==> src/rtl/rgb_fade_ctrl_pkg.sv <==
// rgb_pkg: shared definitions for the RGB fade controller.
//   PWM_BITS  - width of PWM counter and intensities
//   RATE_BITS - width of the fade-rate field
//   LED_OFF   - pin level that keeps an active-low LED dark
//   fade_state_t - controller FSM encoding
//   fade_step - one linear fade step of a channel toward its target
package rgb_pkg;

    localparam int PWM_BITS  = 8;
    localparam int RATE_BITS = 4;
    localparam logic LED_OFF = 1'b1;

    typedef enum logic {
        ST_IDLE = 1'b0,
        ST_FADE = 1'b1
    } fade_state_t;

    // Move cur toward tgt by rate, landing exactly on tgt when within reach.
    // 9-bit arithmetic so neither direction can wrap.
    function automatic logic [PWM_BITS-1:0] fade_step(
        input logic [PWM_BITS-1:0]  cur,
        input logic [PWM_BITS-1:0]  tgt,
        input logic [RATE_BITS-1:0] rate
    );
        logic [PWM_BITS:0] c9;
        logic [PWM_BITS:0] t9;
        logic [PWM_BITS:0] r9;
        logic [PWM_BITS:0] diff;
        logic [PWM_BITS:0] res;
        c9 = {1'b0, cur};
        t9 = {1'b0, tgt};
        r9 = {{(PWM_BITS + 1 - RATE_BITS){1'b0}}, rate};
        diff = (t9 >= c9) ? (t9 - c9) : (c9 - t9);
        if (diff <= r9)
            res = t9;
        else if (t9 > c9)
            res = c9 + r9;
        else
            res = c9 - r9;
        return res[PWM_BITS-1:0];
    endfunction

endpackage

==> src/rtl/rgb_fade_ctrl_if.sv <==
// rgb_fade_ctrl_if: colour command valid/ready channel.
//   cmd_valid/cmd_ready - handshake
//   cmd_r/g/b           - target intensities (0 off, 255 max)
//   cmd_rate            - fade step per PWM period, 0 = immediate jump
//   master: command source; slave: rgb_fade_ctrl
interface rgb_fade_ctrl_if;
    import rgb_pkg::*;

    logic                 cmd_valid;
    logic                 cmd_ready;
    logic [PWM_BITS-1:0]  cmd_r;
    logic [PWM_BITS-1:0]  cmd_g;
    logic [PWM_BITS-1:0]  cmd_b;
    logic [RATE_BITS-1:0] cmd_rate;

    modport master (
        output cmd_valid, cmd_r, cmd_g, cmd_b, cmd_rate,
        input  cmd_ready
    );

    modport slave (
        input  cmd_valid, cmd_r, cmd_g, cmd_b, cmd_rate,
        output cmd_ready
    );

endinterface

==> src/rtl/rgb_fade_ctrl_pwm_timebase.sv <==
// pwm_timebase: prescaler plus 8-bit PWM counter.
//   clk, rst (async active-low)
//   pwm_cnt - advances once every TICK_DIV clocks, wraps 255->0
//   wrap    - high in the clock whose edge ends a PWM period
module pwm_timebase
    import rgb_pkg::*;
#(
    parameter int TICK_DIV = 64
) (
    input  logic                clk,
    input  logic                rst,
    output logic [PWM_BITS-1:0] pwm_cnt,
    output logic                wrap
);

    localparam int PW = (TICK_DIV > 1) ? $clog2(TICK_DIV) : 1;
    localparam logic [PW-1:0] PRESC_MAX = PW'(TICK_DIV - 1);

    logic [PW-1:0] presc;
    logic          tick;

    assign tick = (presc == PRESC_MAX);
    assign wrap = tick && (pwm_cnt == '1);

    always_ff @(posedge clk or negedge rst) begin
        if (!rst) begin
            presc   <= '0;
            pwm_cnt <= '0;
        end else begin
            presc <= tick ? '0 : presc + 1'b1;
            if (tick)
                pwm_cnt <= pwm_cnt + 1'b1;
        end
    end

endmodule

==> src/rtl/rgb_fade_ctrl.sv <==
// rgb_fade_ctrl: accepts colour commands, fades each channel linearly to
// its target once per PWM period and drives active-low PWM LED pins.
//   clk, rst (async active-low)
//   cmd     - command channel (slave side)
//   busy    - fade in progress
//   led_r/g/b - registered active-low LED drive
module rgb_fade_ctrl
    import rgb_pkg::*;
#(
    parameter int TICK_DIV = 64
) (
    input  logic            clk,
    input  logic            rst,
    rgb_fade_ctrl_if.slave  cmd,
    output logic            busy,
    output logic            led_r,
    output logic            led_g,
    output logic            led_b
);

    fade_state_t          state;
    fade_state_t          state_nxt;
    logic [PWM_BITS-1:0]  pwm_cnt;
    logic                 wrap;
    logic                 accept;
    logic                 all_done;
    logic [RATE_BITS-1:0] rate_q;
    logic [PWM_BITS-1:0]  cmd_val [3];
    logic [PWM_BITS-1:0]  tgt     [3];
    logic [PWM_BITS-1:0]  cur     [3];
    logic [PWM_BITS-1:0]  nxt     [3];
    logic [PWM_BITS-1:0]  duty    [3];
    logic [2:0]           led_q;

    pwm_timebase #(.TICK_DIV(TICK_DIV)) u_timebase (
        .clk     (clk),
        .rst     (rst),
        .pwm_cnt (pwm_cnt),
        .wrap    (wrap)
    );

    assign cmd_val[0] = cmd.cmd_r;
    assign cmd_val[1] = cmd.cmd_g;
    assign cmd_val[2] = cmd.cmd_b;

    assign cmd.cmd_ready = (state == ST_IDLE);
    assign busy          = (state == ST_FADE);
    assign accept        = cmd.cmd_valid && (state == ST_IDLE);

    always_comb begin
        all_done = 1'b1;
        for (int unsigned i = 0; i < 3; i++) begin
            nxt[i] = fade_step(cur[i], tgt[i], rate_q);
            if (nxt[i] != tgt[i])
                all_done = 1'b0;
        end
    end

    always_ff @(posedge clk or negedge rst) begin
        if (!rst)
            state <= ST_IDLE;
        else
            state <= state_nxt;
    end

    always_comb begin
        state_nxt = state;
        case (state)
            ST_IDLE: if (accept && (cmd.cmd_rate != '0)) state_nxt = ST_FADE;
            ST_FADE: if (wrap && all_done)               state_nxt = ST_IDLE;
            default: state_nxt = ST_IDLE;
        endcase
    end

    // duty samples cur before this edge's update, so a wrap that coincides
    // with an accept or a fade step shows the new level one period later.
    always_ff @(posedge clk or negedge rst) begin
        if (!rst) begin
            rate_q <= '0;
            led_q  <= {3{LED_OFF}};
            for (int unsigned i = 0; i < 3; i++) begin
                tgt[i]  <= '0;
                cur[i]  <= '0;
                duty[i] <= '0;
            end
        end else begin
            if (accept)
                rate_q <= cmd.cmd_rate;
            for (int unsigned i = 0; i < 3; i++) begin
                if (accept) begin
                    tgt[i] <= cmd_val[i];
                    if (cmd.cmd_rate == '0)
                        cur[i] <= cmd_val[i];
                end else if ((state == ST_FADE) && wrap) begin
                    cur[i] <= nxt[i];
                end
                if (wrap)
                    duty[i] <= cur[i];
                led_q[i] <= !(pwm_cnt < duty[i]);
            end
        end
    end

    assign led_r = led_q[0];
    assign led_g = led_q[1];
    assign led_b = led_q[2];

endmodule

==> src/flat_wrapper.sv <==
// flat-port wrapper written by rule: the top's interface ports become plain ports
module rgb_fade_ctrl_flat import rgb_pkg::*;
#(
    parameter int TICK_DIV = 64
)
  (clk, rst, busy, led_r, led_g, led_b, cmd_cmd_valid, cmd_cmd_r, cmd_cmd_g, cmd_cmd_b, cmd_cmd_rate, cmd_cmd_ready);
  rgb_fade_ctrl_if cmd_i ();
  input  logic clk;
  input  logic rst;
  output logic busy;
  output logic led_r;
  output logic led_g;
  output logic led_b;
  input wire logic [$bits(cmd_i.cmd_valid)-1:0] cmd_cmd_valid;
  input wire logic [$bits(cmd_i.cmd_r)-1:0] cmd_cmd_r;
  input wire logic [$bits(cmd_i.cmd_g)-1:0] cmd_cmd_g;
  input wire logic [$bits(cmd_i.cmd_b)-1:0] cmd_cmd_b;
  input wire logic [$bits(cmd_i.cmd_rate)-1:0] cmd_cmd_rate;
  output wire logic [$bits(cmd_i.cmd_ready)-1:0] cmd_cmd_ready;
  assign cmd_i.cmd_valid = cmd_cmd_valid;
  assign cmd_i.cmd_r = cmd_cmd_r;
  assign cmd_i.cmd_g = cmd_cmd_g;
  assign cmd_i.cmd_b = cmd_cmd_b;
  assign cmd_i.cmd_rate = cmd_cmd_rate;
  assign cmd_cmd_ready = cmd_i.cmd_ready;
  rgb_fade_ctrl #(.TICK_DIV(TICK_DIV)) u_core (.clk(clk), .rst(rst), .cmd(cmd_i), .busy(busy), .led_r(led_r), .led_g(led_g), .led_b(led_b));
endmodule
==> config.mk <==
export PLATFORM = asap7
export DESIGN_NAME = rgb_fade_ctrl_flat
export DESIGN_NICKNAME = d
export VERILOG_FILES = /design/src/rtl/rgb_fade_ctrl_pkg.sv /design/src/rtl/rgb_fade_ctrl_if.sv /design/src/rtl/rgb_fade_ctrl_pwm_timebase.sv /design/src/rtl/rgb_fade_ctrl.sv /design/src/flat_wrapper.sv
export SDC_FILE = /design/constraint.sdc
export NUM_CORES = 1
export LEC_CHECK = 0
export ABC_AREA = 1
export BUFFER_PORTS_ARGS = -buffer_cell BUFx3_ASAP7_75t_R
export CELL_PAD_IN_SITES_DETAIL_PLACEMENT = 0
export CELL_PAD_IN_SITES_GLOBAL_PLACEMENT = 1
export CORE_UTILIZATION = 45
export CORNER = TC
export CTS_BUF_LIST = BUFx16f_ASAP7_75t_R
export DETAILED_ROUTE_END_ITERATION = 10
export GPL_ROUTABILITY_DRIVEN = 0
export GPL_TIMING_DRIVEN = 0
export PLACE_DENSITY = 0.83
export SLEW_MARGIN = 10
export SYNTH_ARGS = -nofsm -noshare
export SYNTH_HDL_FRONTEND = slang
export SYNTH_HIERARCHICAL = 1
export SYNTH_MINIMUM_KEEP_SIZE = 0
export SYNTH_SLANG_ARGS = --single-unit
==> constraint.sdc <==
# times in ps, capacitances in fF
create_clock -name clk -period 568 [get_ports clk]
set_input_delay 56.8 -clock clk [delete_from_list [all_inputs] [get_ports clk]]
set_output_delay 56.8 -clock clk [all_outputs]
set_load 10 [all_outputs]
==> metrics.yaml, run 1 <==
logic_synthesis:
  yosysWarnings: 34
  seq_area_frac_synth: 0.231
  yosys.area.top_type: "DFFASRHQNx1"
  synth_area_leaders: "DFFASRHQNx1, NOR2x1, AOI21x1, NAND2x1, OAI21x1"
  synth.most_common_cell: "NOR2x1"
  synth-main-ff-cell: "DFFASRHQNx1"
  synth_top_area_frac: 0.231
  avgSynthCellArea_um2: 0.118
  async_flop_share: 1.00
  ys_ff_latch: 94
  netlist_instances: 1302
  synth_commonest_cells: "NOR2x1, INVx1, NAND2x1"
  yosysUniqueCellTypes: 39
  syn_area_um2: 154
clocking:
  root_buffer: "BUFx16f"
  htreeDepth: 3
  clk_latency_ps: 51
  clock-sinks: 94
  cts_tree: "built"
  clockBufferDepth: 2
  cts_hold_buf: 0
  clk_pin_slew_ps: 13
  cts_inserted_buffers: 9
placement:
  port_buffers: 35
  place_ws_ps: -27.8
  hpwl_um: 2760
pwr:
  p_comb_frac: 0.052
  powerDensity_nw_per_um2: 2030
  switching_share: 0.302
  p_seq_frac: 0.346
  leakage_nw: 172
  internal_power_uw: 242
  peakVddDrop_mv: 1.92
  power_frac_clock: 0.602
  total_power_uw: 347
  switchingPower_uw: 105
grt:
  first_global_vias: 10200
  overflow: 0
  grt_max_degree: 34
  grt_usage: 0.103
  grt_pass1_wl_um: 5390
critical_path:
  cp_top_family: "buffers and inverters"
  timing.rr.start: "u_core/cur[8]$_DFFE_PN0P_"
  startpoint: "u_core/cur[8]$_DFFE_PN0P_"
  crit_path_max_incr_delay_ps: 72
  r2r_cells: 20
  cp_cell_sequence: "INVx2, NOR2x1, INVx1, FAx1, NOR2x1, OAI21x1, OAI21x1, BUFx4f, NOR2x1, AO21x1, FAx1, INVx1, FAx1, INVx1, NAND3x1, NAND2x1, XOR2x2, NAND2x1, OAI21x1, AOI21x1"
  reg2reg_to: "u_core/cur[13]$_DFFE_PN0P_"
  cp_max_fo: 10
  endpoint: "u_core/cur[13]$_DFFE_PN0P_"
  crit_type: "reg2reg"
  crit_required_ps: 598
  worstSetupStartpointType: "flop"
  arrival_ps: 579
  cpMaxStageDelayCell: "DFFASRHQNx1"
  crit_buf_inv: 5
  r2r_setup_slack_ps: 19
  cp-end-kind: "flop"
  cp_num_cells: 20
hold_path:
  hp-class: "in2async"
finish:
  regArea_um2: 35.6
  layout-drive-gt1-share: 0.212
  multiInputGateArea_um2: 105
  nets: 1497
  diodes: 0
  nFillCells: 1865
  area_growth_pct: 11.0
sta:
  finalSetupViolCount: 0
  period_minus_slack_ps: 549
  period_share: 0.967
  finClkSkew_ps: 4.96
  slew_violations: 0
  final-hold-violation-count: 0
  timing.final.ws_setup_ps: 18.8
  fmax_ghz: 1.82
  max_slew_margin: 0.628
  tightest_slew_ps: 119
  holdWs_ps: 17.2
floorplanning:
  die_w_um: 20.5
  dieArea_um2: 420
  start_util: 0.454
  fp.coreArea_um2: 339
  die_h_um: 20.5
  num_rows: 68
  ioPinCount: 36
route:
  antenna_left: 0
  vias_per_cell: 7.10
  wl_per_cell_um: 2.16
  drtIter0Drc: 140
  wl_um: 3440
  via_count: 11300
  drcViolationCount: 0
  dr.pass1.iters: 4
status:
  status: "complete, no violations"
job:
  drv_cap: 0
==> cell usage in the layout, fill, tap and decap left out, types with 7 or more instances in the layout <==
cell / instances
AOI21x1: 149
NAND2x1: 157
NOR3x1: 13
AO21x1: 79
NOR2x1: 201
AND3x1: 21
NOR2x2: 8
NAND3x1: 15
XOR2x2: 65
BUFx16f: 11
XNOR2x2: 24
OA21x2: 45
INVx1: 180
INVx2: 7
TIEHIx1: 94
BUFx2: 30
OAI21x1: 115
AND2x2: 17
OA22x2: 8
AO22x1: 7
DFFASRHQNx1: 94
FAx1: 12
BUFx3: 62
==> per-stage QoR <==
step	cell area [µm²]	std cells	TNS [ps]	util
after global routing	171	1595	-2.21	0.504
after global placement	165	1565	-101	0.487
after detailed placement	166	1567	-102	0.489
final	171	1595	0	0.504
after floorplan	158	1394	0	-
after CTS	170	1585	0	0.502
==> cell families (layout without fill, tap and decap cells) <==
logic type | after synthesis | count (layout) | share of synthesized area
other | 2 | 94 | 0.000568
buffers and inverters | 243 | 308 | 0.0855
adder cells (fa/ha/maj) | 14 | 14 | 0.0176
AO/OA/AOI/OAI | 413 | 413 | 0.300
XOR/XNOR | 90 | 90 | 0.0938
flip-flops | 94 | 94 | 0.231
AND/OR/NAND/NOR | 446 | 446 | 0.272
==> how the worst min path moves through the flow <==
stage / start / to / slack, ps / cells past startpoint
2_1_floorplan: rst / u_core/led_q[0]$_DFF_PN1_ / 30 / 0
3_3_place_gp: u_core/u_timebase/presc[0]$_DFF_PN0_ / u_core/u_timebase/presc[0]$_DFF_PN0_ / 55 / 0
3_5_place_dp: u_core/u_timebase/presc[0]$_DFF_PN0_ / u_core/u_timebase/presc[0]$_DFF_PN0_ / 56 / 0
4_1_cts: rst / u_core/tgt[12]$_DFFE_PN0P_ / 17 / 1
5_1_grt: rst / u_core/tgt[12]$_DFFE_PN0P_ / 17 / 1
6_report: rst / u_core/tgt[12]$_DFFE_PN0P_ / 17 / 1
==> routing by layer <==
metal  vias up  track usage  routed length (µm)
M4          34       0.0150                 242
M2        6447        0.255                1410
M7           -            0                   0
M6           0            0                   0
M3         490        0.215                1760
M1        4347            -                   -
M5           0       0.0121                  32
==> power groups by stage <==
stage / combinational (mW) / clock (mW) / sequential [mW]
final: 0.0181 / 0.209 / 0.120
after global routing: 0.0195 / 0.216 / 0.120
after CTS: 0.0180 / 0.210 / 0.120
after detailed placement: 0.0180 / 0 / 0.123
after global placement: 0.0165 / 0 / 0.123
after floorplan: 0.00605 / 0 / 0.123
==> area by class of cell <==
cell class | count | share of cell area
sequential | 94 | 0.208
tap | 136 | 0.0232
timing repair buffer | 49 | 0.0278
buffer | 54 | 0.0271
multi-input combinational | 963 | 0.615
inverter | 189 | 0.0502
clock buffer | 9 | 0.0169
tie | 94 | 0.0240
clock inverter | 7 | 0.00767
==> flip-flops by register name, indices dropped and copies added (netlist names) <==
register,count
u_core/u_timebase/pwm_cnt,8
u_core/busy,1
u_core/led_q,3
u_core/cur,24
u_core/duty,24
u_core/tgt,24
u_core/u_timebase/presc,6
u_core/rate_q,4
==> worst reg2reg max path, stage by stage, from the launching register on <==
cell	delay [ps]
DFFASRHQNx1	72
INVx2	26
NOR2x1	25
INVx1	20
FAx1	33
NOR2x1	21
OAI21x1	14
OAI21x1	21
BUFx4f	33
NOR2x1	17
AO21x1	26
FAx1	32
INVx1	22
FAx1	34
INVx1	20
NAND3x1	25
NAND2x1	15
XOR2x2	29
NAND2x1	13
OAI21x1	16
AOI21x1	15
==> timing repair <==
item | CTS | global route
pin swaps | 3 | 4
endpoints found under the setup margin | 6 | 5
setup buffers | 2 | 10
resized for setup | 2 | 1
Note: power is estimated with default switching activity, not from simulation.
==> run 2: changes to the inputs <==
--- a/config.mk
+++ b/config.mk
@@ -11,7 +11,7 @@
 export CELL_PAD_IN_SITES_GLOBAL_PLACEMENT = 1
 export CORE_UTILIZATION = 45
 export CORNER = TC
-export CTS_BUF_LIST = BUFx16f_ASAP7_75t_R
+export CTS_BUF_LIST = BUFx8_ASAP7_75t_R
 export DETAILED_ROUTE_END_ITERATION = 10
 export GPL_ROUTABILITY_DRIVEN = 0
 export GPL_TIMING_DRIVEN = 0
==> run 2 against run 1 <==
Largest cell class unchanged. Clock power shrank 31%. Register-to-register slack gained 3 ps. Cell area shrank 0.82%. Combinational power is essentially flat. Sequential power is essentially flat. Global-route usage is essentially flat. Clock skew shrank 0.23 ps.
==> metrics.yaml, run 2 (synthesis gave the netlist of run 1 again) <==
status:
  status: "complete, no violations"
clocking:
  clk_pin_slew_ps: 20
  root_buffer: "BUFx8"
  cts_inserted_buffers: 9
  clockBufferDepth: 2
  cts_tree: "built"
  clk_latency_ps: 59
  clock-sinks: 94
  cts_hold_buf: 0
  htreeDepth: 3
sta:
  fmax_ghz: 1.83
  period_share: 0.961
  slew_violations: 0
  tns_ps: 0
  holdWs_ps: 7.19
  finClkSkew_ps: 4.73
  finalSetupViolCount: 0
  tightest_slew_ps: 119
  max_slew_margin: 0.628
  final-hold-violation-count: 0
  period_minus_slack_ps: 546
floorplanning:
  fp.coreArea_um2: 339
  die_h_um: 20.5
  dieArea_um2: 420
  die_w_um: 20.5
  num_rows: 68
  ioPinCount: 36
  start_util: 0.454
critical_path:
  cp-end-kind: "flop"
  worstSetupStartpointType: "flop"
  crit_type: "reg2reg"
  timing.rr.start: "u_core/cur[8]$_DFFE_PN0P_"
  cp_max_fo: 10
  crit_required_ps: 607
  arrival_ps: 585
  r2r_setup_slack_ps: 22
  r2r_cells: 20
  reg2reg_to: "u_core/cur[13]$_DFFE_PN0P_"
pwr:
  powerDensity_nw_per_um2: 1660
  leakage_nw: 169
  p_seq_frac: 0.423
  total_power_uw: 282
  peakVddDrop_mv: 1.10
  power_frac_clock: 0.513
  switchingPower_uw: 95.3
  internal_power_uw: 187
  switching_share: 0.338
  p_comb_frac: 0.064
finish:
  postLayoutCellArea_um2: 170
  layout-drive-gt1-share: 0.212
  area_growth_pct: 10.1
  nets: 1496
  final_common_cell: "NOR2x1"
  final_cell_mix: "NOR2x1, INVx1, NAND2x1"
  diodes: 0
  reg_top3: "u_core/cur: 24 flops, u_core/duty: 24 flops, u_core/tgt: 24 flops"
placement:
  postPlaceCellArea_um2: 166
  port_buffers: 35
  hpwl_um: 2760
route:
  antenna_left: 0
  vias_per_cell: 7.07
  dr.pass1.iters: 6
  via_count: 11300
  drtIter0Drc: 132
  wl_per_cell_um: 2.15
  wl_um: 3430
  drcViolationCount: 0
job:
  drv_cap: 0
hold_path:
  hp-class: "in2async"
grt:
  grt_pass1_wl_um: 5390
  grt_max_degree: 34
  overflow: 0
  grt_usage: 0.103
  first_global_vias: 10200
-- run 2: cell types whose count changed in the layout (fill, tap and decap cells not counted) --
cell / delta
BUFx3: -1
BUFx16f: -9
BUFx8: +9
-- run 2: worst max-delay path, cell delays in order, from the launching register on --
cell and delay (ps):
DFFASRHQNx1 74, INVx2 27, NOR2x1 24, INVx1 20, FAx1 33, NOR2x1 20
OAI21x1 14, OAI21x1 20, BUFx4f 32, NOR2x1 14, AO21x1 26, FAx1 32
INVx1 22, FAx1 34, INVx1 19, NAND3x1 25, NAND2x1 14, XOR2x2 28
NAND2x1 13, OAI21x1 16, AOI21x1 15
-- run 2: worst max-delay path by stage --
| stage | start | end | slack [ps] |
|---|---|---|---|
| 2_1_floorplan | u_core/cur[0]$_DFFE_PN0P_ | u_core/cur[5]$_DFFE_PN0P_ | 28 |
| 3_3_place_gp | u_core/cur[0]$_DFFE_PN0P_ | u_core/cur[7]$_DFFE_PN0P_ | -28 |
| 3_5_place_dp | u_core/cur[0]$_DFFE_PN0P_ | u_core/cur[7]$_DFFE_PN0P_ | -28 |
| 4_1_cts | u_core/cur[2]$_DFFE_PN0P_ | u_core/cur[7]$_DFFE_PN0P_ | 2 |
| 5_1_grt | u_core/cur[8]$_DFFE_PN0P_ | u_core/cur[13]$_DFFE_PN0P_ | -2 |
| 6_report | u_core/cur[8]$_DFFE_PN0P_ | u_core/cur[13]$_DFFE_PN0P_ | 22 |
-- run 2: power groups by stage --
stage / clock [mW] / sequential, mW / combinational, mW
after global placement: 0 / 0.123 / 0.0165
after floorplan: 0 / 0.123 / 0.00605
after CTS: 0.145 / 0.119 / 0.0180
after global routing: 0.151 / 0.119 / 0.0194
final: 0.145 / 0.119 / 0.0181
after detailed placement: 0 / 0.123 / 0.0180
-- run 2: repair_timing --
action | 4_1_cts | 5_1_grt
resized for setup | 2 | 1
setup endpoints to repair | 6 | 4
setup buffers | 3 | 8
pin swaps | 3 | 4
-- run 2: final cells by class --
cell class / instances / area (µm²)
plain buffers: 54 / 4.64
tie cells: 94 / 4.11
well taps: 136 / 3.97
multi-input cells: 963 / 105
fillers: 1867 / 169
repair buffers: 48 / 4.67
clock buffers: 9 / 1.57
inverters: 189 / 8.59
clock inverters: 7 / 1.31
flip-flops and latches: 94 / 35.6
-- run 2: through the flow --
step	cells	setup slack [ps]	utilization
4_1_cts	1586	2.08	0.498
2_1_floorplan	1394	28.1	-
6_report	1594	22.0	0.500
5_1_grt	1594	-1.99	0.500
3_3_place_gp	1565	-28.3	0.487
3_5_place_dp	1567	-27.8	0.489
-- run 2: metal layers --
layer	track usage	vias to the layer above	routed length, µm	part of all wire
M7	0	-	0	0
M6	0	0	0	0
M5	0.0124	0	33	0.0096
M4	0.0140	35	247	0.072
M3	0.214	523	1740	0.51
M2	0.256	6368	1410	0.41
M1	-	4344	-	-
==> run 3: changes to the inputs <==
--- a/config.mk
+++ b/config.mk
@@ -11,7 +11,6 @@
 export CELL_PAD_IN_SITES_GLOBAL_PLACEMENT = 1
 export CORE_UTILIZATION = 45
 export CORNER = TC
-export CTS_BUF_LIST = BUFx8_ASAP7_75t_R
 export DETAILED_ROUTE_END_ITERATION = 10
 export GPL_ROUTABILITY_DRIVEN = 0
 export GPL_TIMING_DRIVEN = 0
==> run 3 against run 2 <==
Via count increased by 0.71%. First-iteration DRC count decreased by 17%. Die area unchanged. Flip-flop and latch count unchanged. Clock-buffer cell count increased by 2. Critical path depth decreased by 1. Worst hold slack got worse by 2.9 ps.
==> metrics.yaml, run 3 (synthesis gave the netlist of run 1 again) <==
pwr:
  p_comb_frac: 0.074
  peakVddDrop_mv: 0.976
  powerDensity_nw_per_um2: 1540
  switchingPower_uw: 92.5
  total_power_uw: 263
  switching_share: 0.352
  leakage_nw: 169
  p_seq_frac: 0.451
  internal_power_uw: 170
  power_frac_clock: 0.475
placement:
  hpwl_um: 2760
  port_buffers: 35
  place_ws_ps: -27.8
clocking:
  root_buffer: "BUFx4"
  clk_latency_ps: 70
  clk_pin_slew_ps: 33
  cts_inserted_buffers: 9
  cts_tree: "built"
  clock-sinks: 94
  clockBufferDepth: 2
  htreeDepth: 3
route:
  vias_per_cell: 7.07
  wl_um: 3430
  drcViolationCount: 0
  wl_per_cell_um: 2.13
  dr.pass1.iters: 4
  antenna_left: 0
  drtIter0Drc: 110
  via_count: 11400
sta:
  rsz0062_at_grt: "false"
  timing.final.ws_setup_ps: 20.8
  fmax_ghz: 1.83
  finClkSkew_ps: 6.69
  slew_violations: 0
  max_slew_margin: 0.628
  period_minus_slack_ps: 547
  period_share: 0.963
  holdWs_ps: 4.26
  tightest_slew_ps: 119
  finalSetupViolCount: 0
  final-hold-violation-count: 0
  tns_ps: 0
critical_path:
  cp_top_family: "buffers and inverters"
  r2r_cells: 19
  cp_num_cells: 19
  arrival_ps: 598
  startpoint: "u_core/cur[8]$_DFFE_PN0P_"
  crit_path_max_incr_delay_ps: 75
  worstSetupStartpointType: "flop"
  cpMaxStageDelayCell: "DFFASRHQNx1"
  cp_cell_sequence: "INVx2, NOR2x1, INVx1, FAx1, NOR2x1, OAI21x1, OAI21x1, BUFx6f, AO21x1, FAx1, INVx1, FAx1, INVx1, NAND3x1, NAND2x1, XOR2x2, NAND2x1, OAI21x1, AOI21x1"
  cp_max_fo: 10
  timing.rr.start: "u_core/cur[8]$_DFFE_PN0P_"
  crit_required_ps: 619
  crit_type: "reg2reg"
  crit_buf_inv: 5
  cp-end-kind: "flop"
hold_path:
  hold_start: "cmd_cmd_b[4]"
  worstHoldPathCells: 2
  hp-class: "in2reg"
finish:
  final_cell_mix: "NOR2x1, INVx1, NAND2x1"
  final_common_cell: "NOR2x1"
  area_growth_pct: 10.4
  layout-drive-gt1-share: 0.219
  nets: 1508
  nFillCells: 1881
  diodes: 0
  reg_top3: "u_core/cur: 24 flops, u_core/duty: 24 flops, u_core/tgt: 24 flops"
grt:
  first_global_vias: 10200
  grt_pass1_wl_um: 5380
  overflow: 0
  grt_usage: 0.102
  grt_max_degree: 34
floorplanning:
  dieArea_um2: 420
  die_h_um: 20.5
  fp.coreArea_um2: 339
  ioPinCount: 36
  die_w_um: 20.5
  num_rows: 68
  start_util: 0.454
status:
  status: "complete, no violations"
job:
  drv_cap: 0
## run 3: cell types whose count changed in the layout (fill, tap and decap cells not counted)
cell | before | now
BUFx10 | 0 | 1
INVx2 | 7 | 6
INVx1 | 180 | 179
BUFx4 | 0 | 9
BUFx4f | 6 | 5
BUFx2 | 30 | 43
BUFx6f | 3 | 4
BUFx8 | 9 | 0
## run 3: metal layers
| layer | track usage | wire (µm) | vias up |
|---|---|---|---|
| M7 | 0 | 0 | - |
| M6 | 0 | 0 | 0 |
| M5 | 0.0109 | 33 | 0 |
| M4 | 0.0153 | 258 | 32 |
| M3 | 0.214 | 1730 | 538 |
| M2 | 0.254 | 1400 | 6411 |
| M1 | - | - | 4369 |
## run 3: layout make-up
type,count,area (µm²),area share
plain buffers,54,4.67,0.0274
clock buffers,11,1.20,0.00703
clock inverters,5,1.21,0.00712
inverters,189,8.59,0.0505
multi-input cells,963,105,0.618
flip-flops and latches,94,35.6,0.210
well taps,136,3.97,0.0233
tie cells,94,4.11,0.0242
repair buffers,60,5.54,0.0326
## run 3: final timing paths
check | end | slack [ps]
worst max-delay path | u_core/cur[13]$_DFFE_PN0P_ | 21
worst min-delay path | u_core/tgt[4]$_DFFE_PN0P_ | 4
worst max register to register | u_core/cur[13]$_DFFE_PN0P_ | 21
worst min register to register | u_core/u_timebase/presc[0]$_DFF_PN0_ | 57
max in group asynchronous | u_core/led_q[0]$_DFF_PN1_ | 458
min in group asynchronous | u_core/tgt[12]$_DFFE_PN0P_ | 9
## run 3: per-stage QoR
stage / instance area, µm² / util / std cells
after floorplan: 158 / - / 1394
after global placement: 165 / 0.487 / 1565
after detailed placement: 166 / 0.489 / 1567
after CTS: 169 / 0.497 / 1587
after global routing: 170 / 0.502 / 1606
final: 170 / 0.502 / 1606
## run 3: power groups by stage
| stage | registers (mW) | clock network [mW] | logic, mW |
|---|---|---|---|
| 2_1_floorplan | 0.123 | 0 | 0.00605 |
| 3_3_place_gp | 0.123 | 0 | 0.0165 |
| 3_5_place_dp | 0.123 | 0 | 0.0180 |
| 4_1_cts | 0.119 | 0.125 | 0.0181 |
| 5_1_grt | 0.118 | 0.131 | 0.0210 |
| 6_report | 0.119 | 0.125 | 0.0195 |
## run 3: worst register-to-register path: stages, from the launching register on
cell	delay (ps)
DFFASRHQNx1	75
INVx2	23
NOR2x1	25
INVx1	18
FAx1	42
NOR2x1	27
OAI21x1	19
OAI21x1	17
BUFx6f	32
AO21x1	30
FAx1	32
INVx1	22
FAx1	34
INVx1	20
NAND3x1	25
NAND2x1	15
XOR2x2	29
NAND2x1	13
OAI21x1	16
AOI21x1	15
## run 3: timing repair
item	4_1_cts	5_1_grt
setup buffers	3	8
resized for setup	2	2
setup endpoints to repair	6	4
pin swaps	3	5
cloned	0	0
hold buffers	1	11
endpoints found under the hold margin	23	11
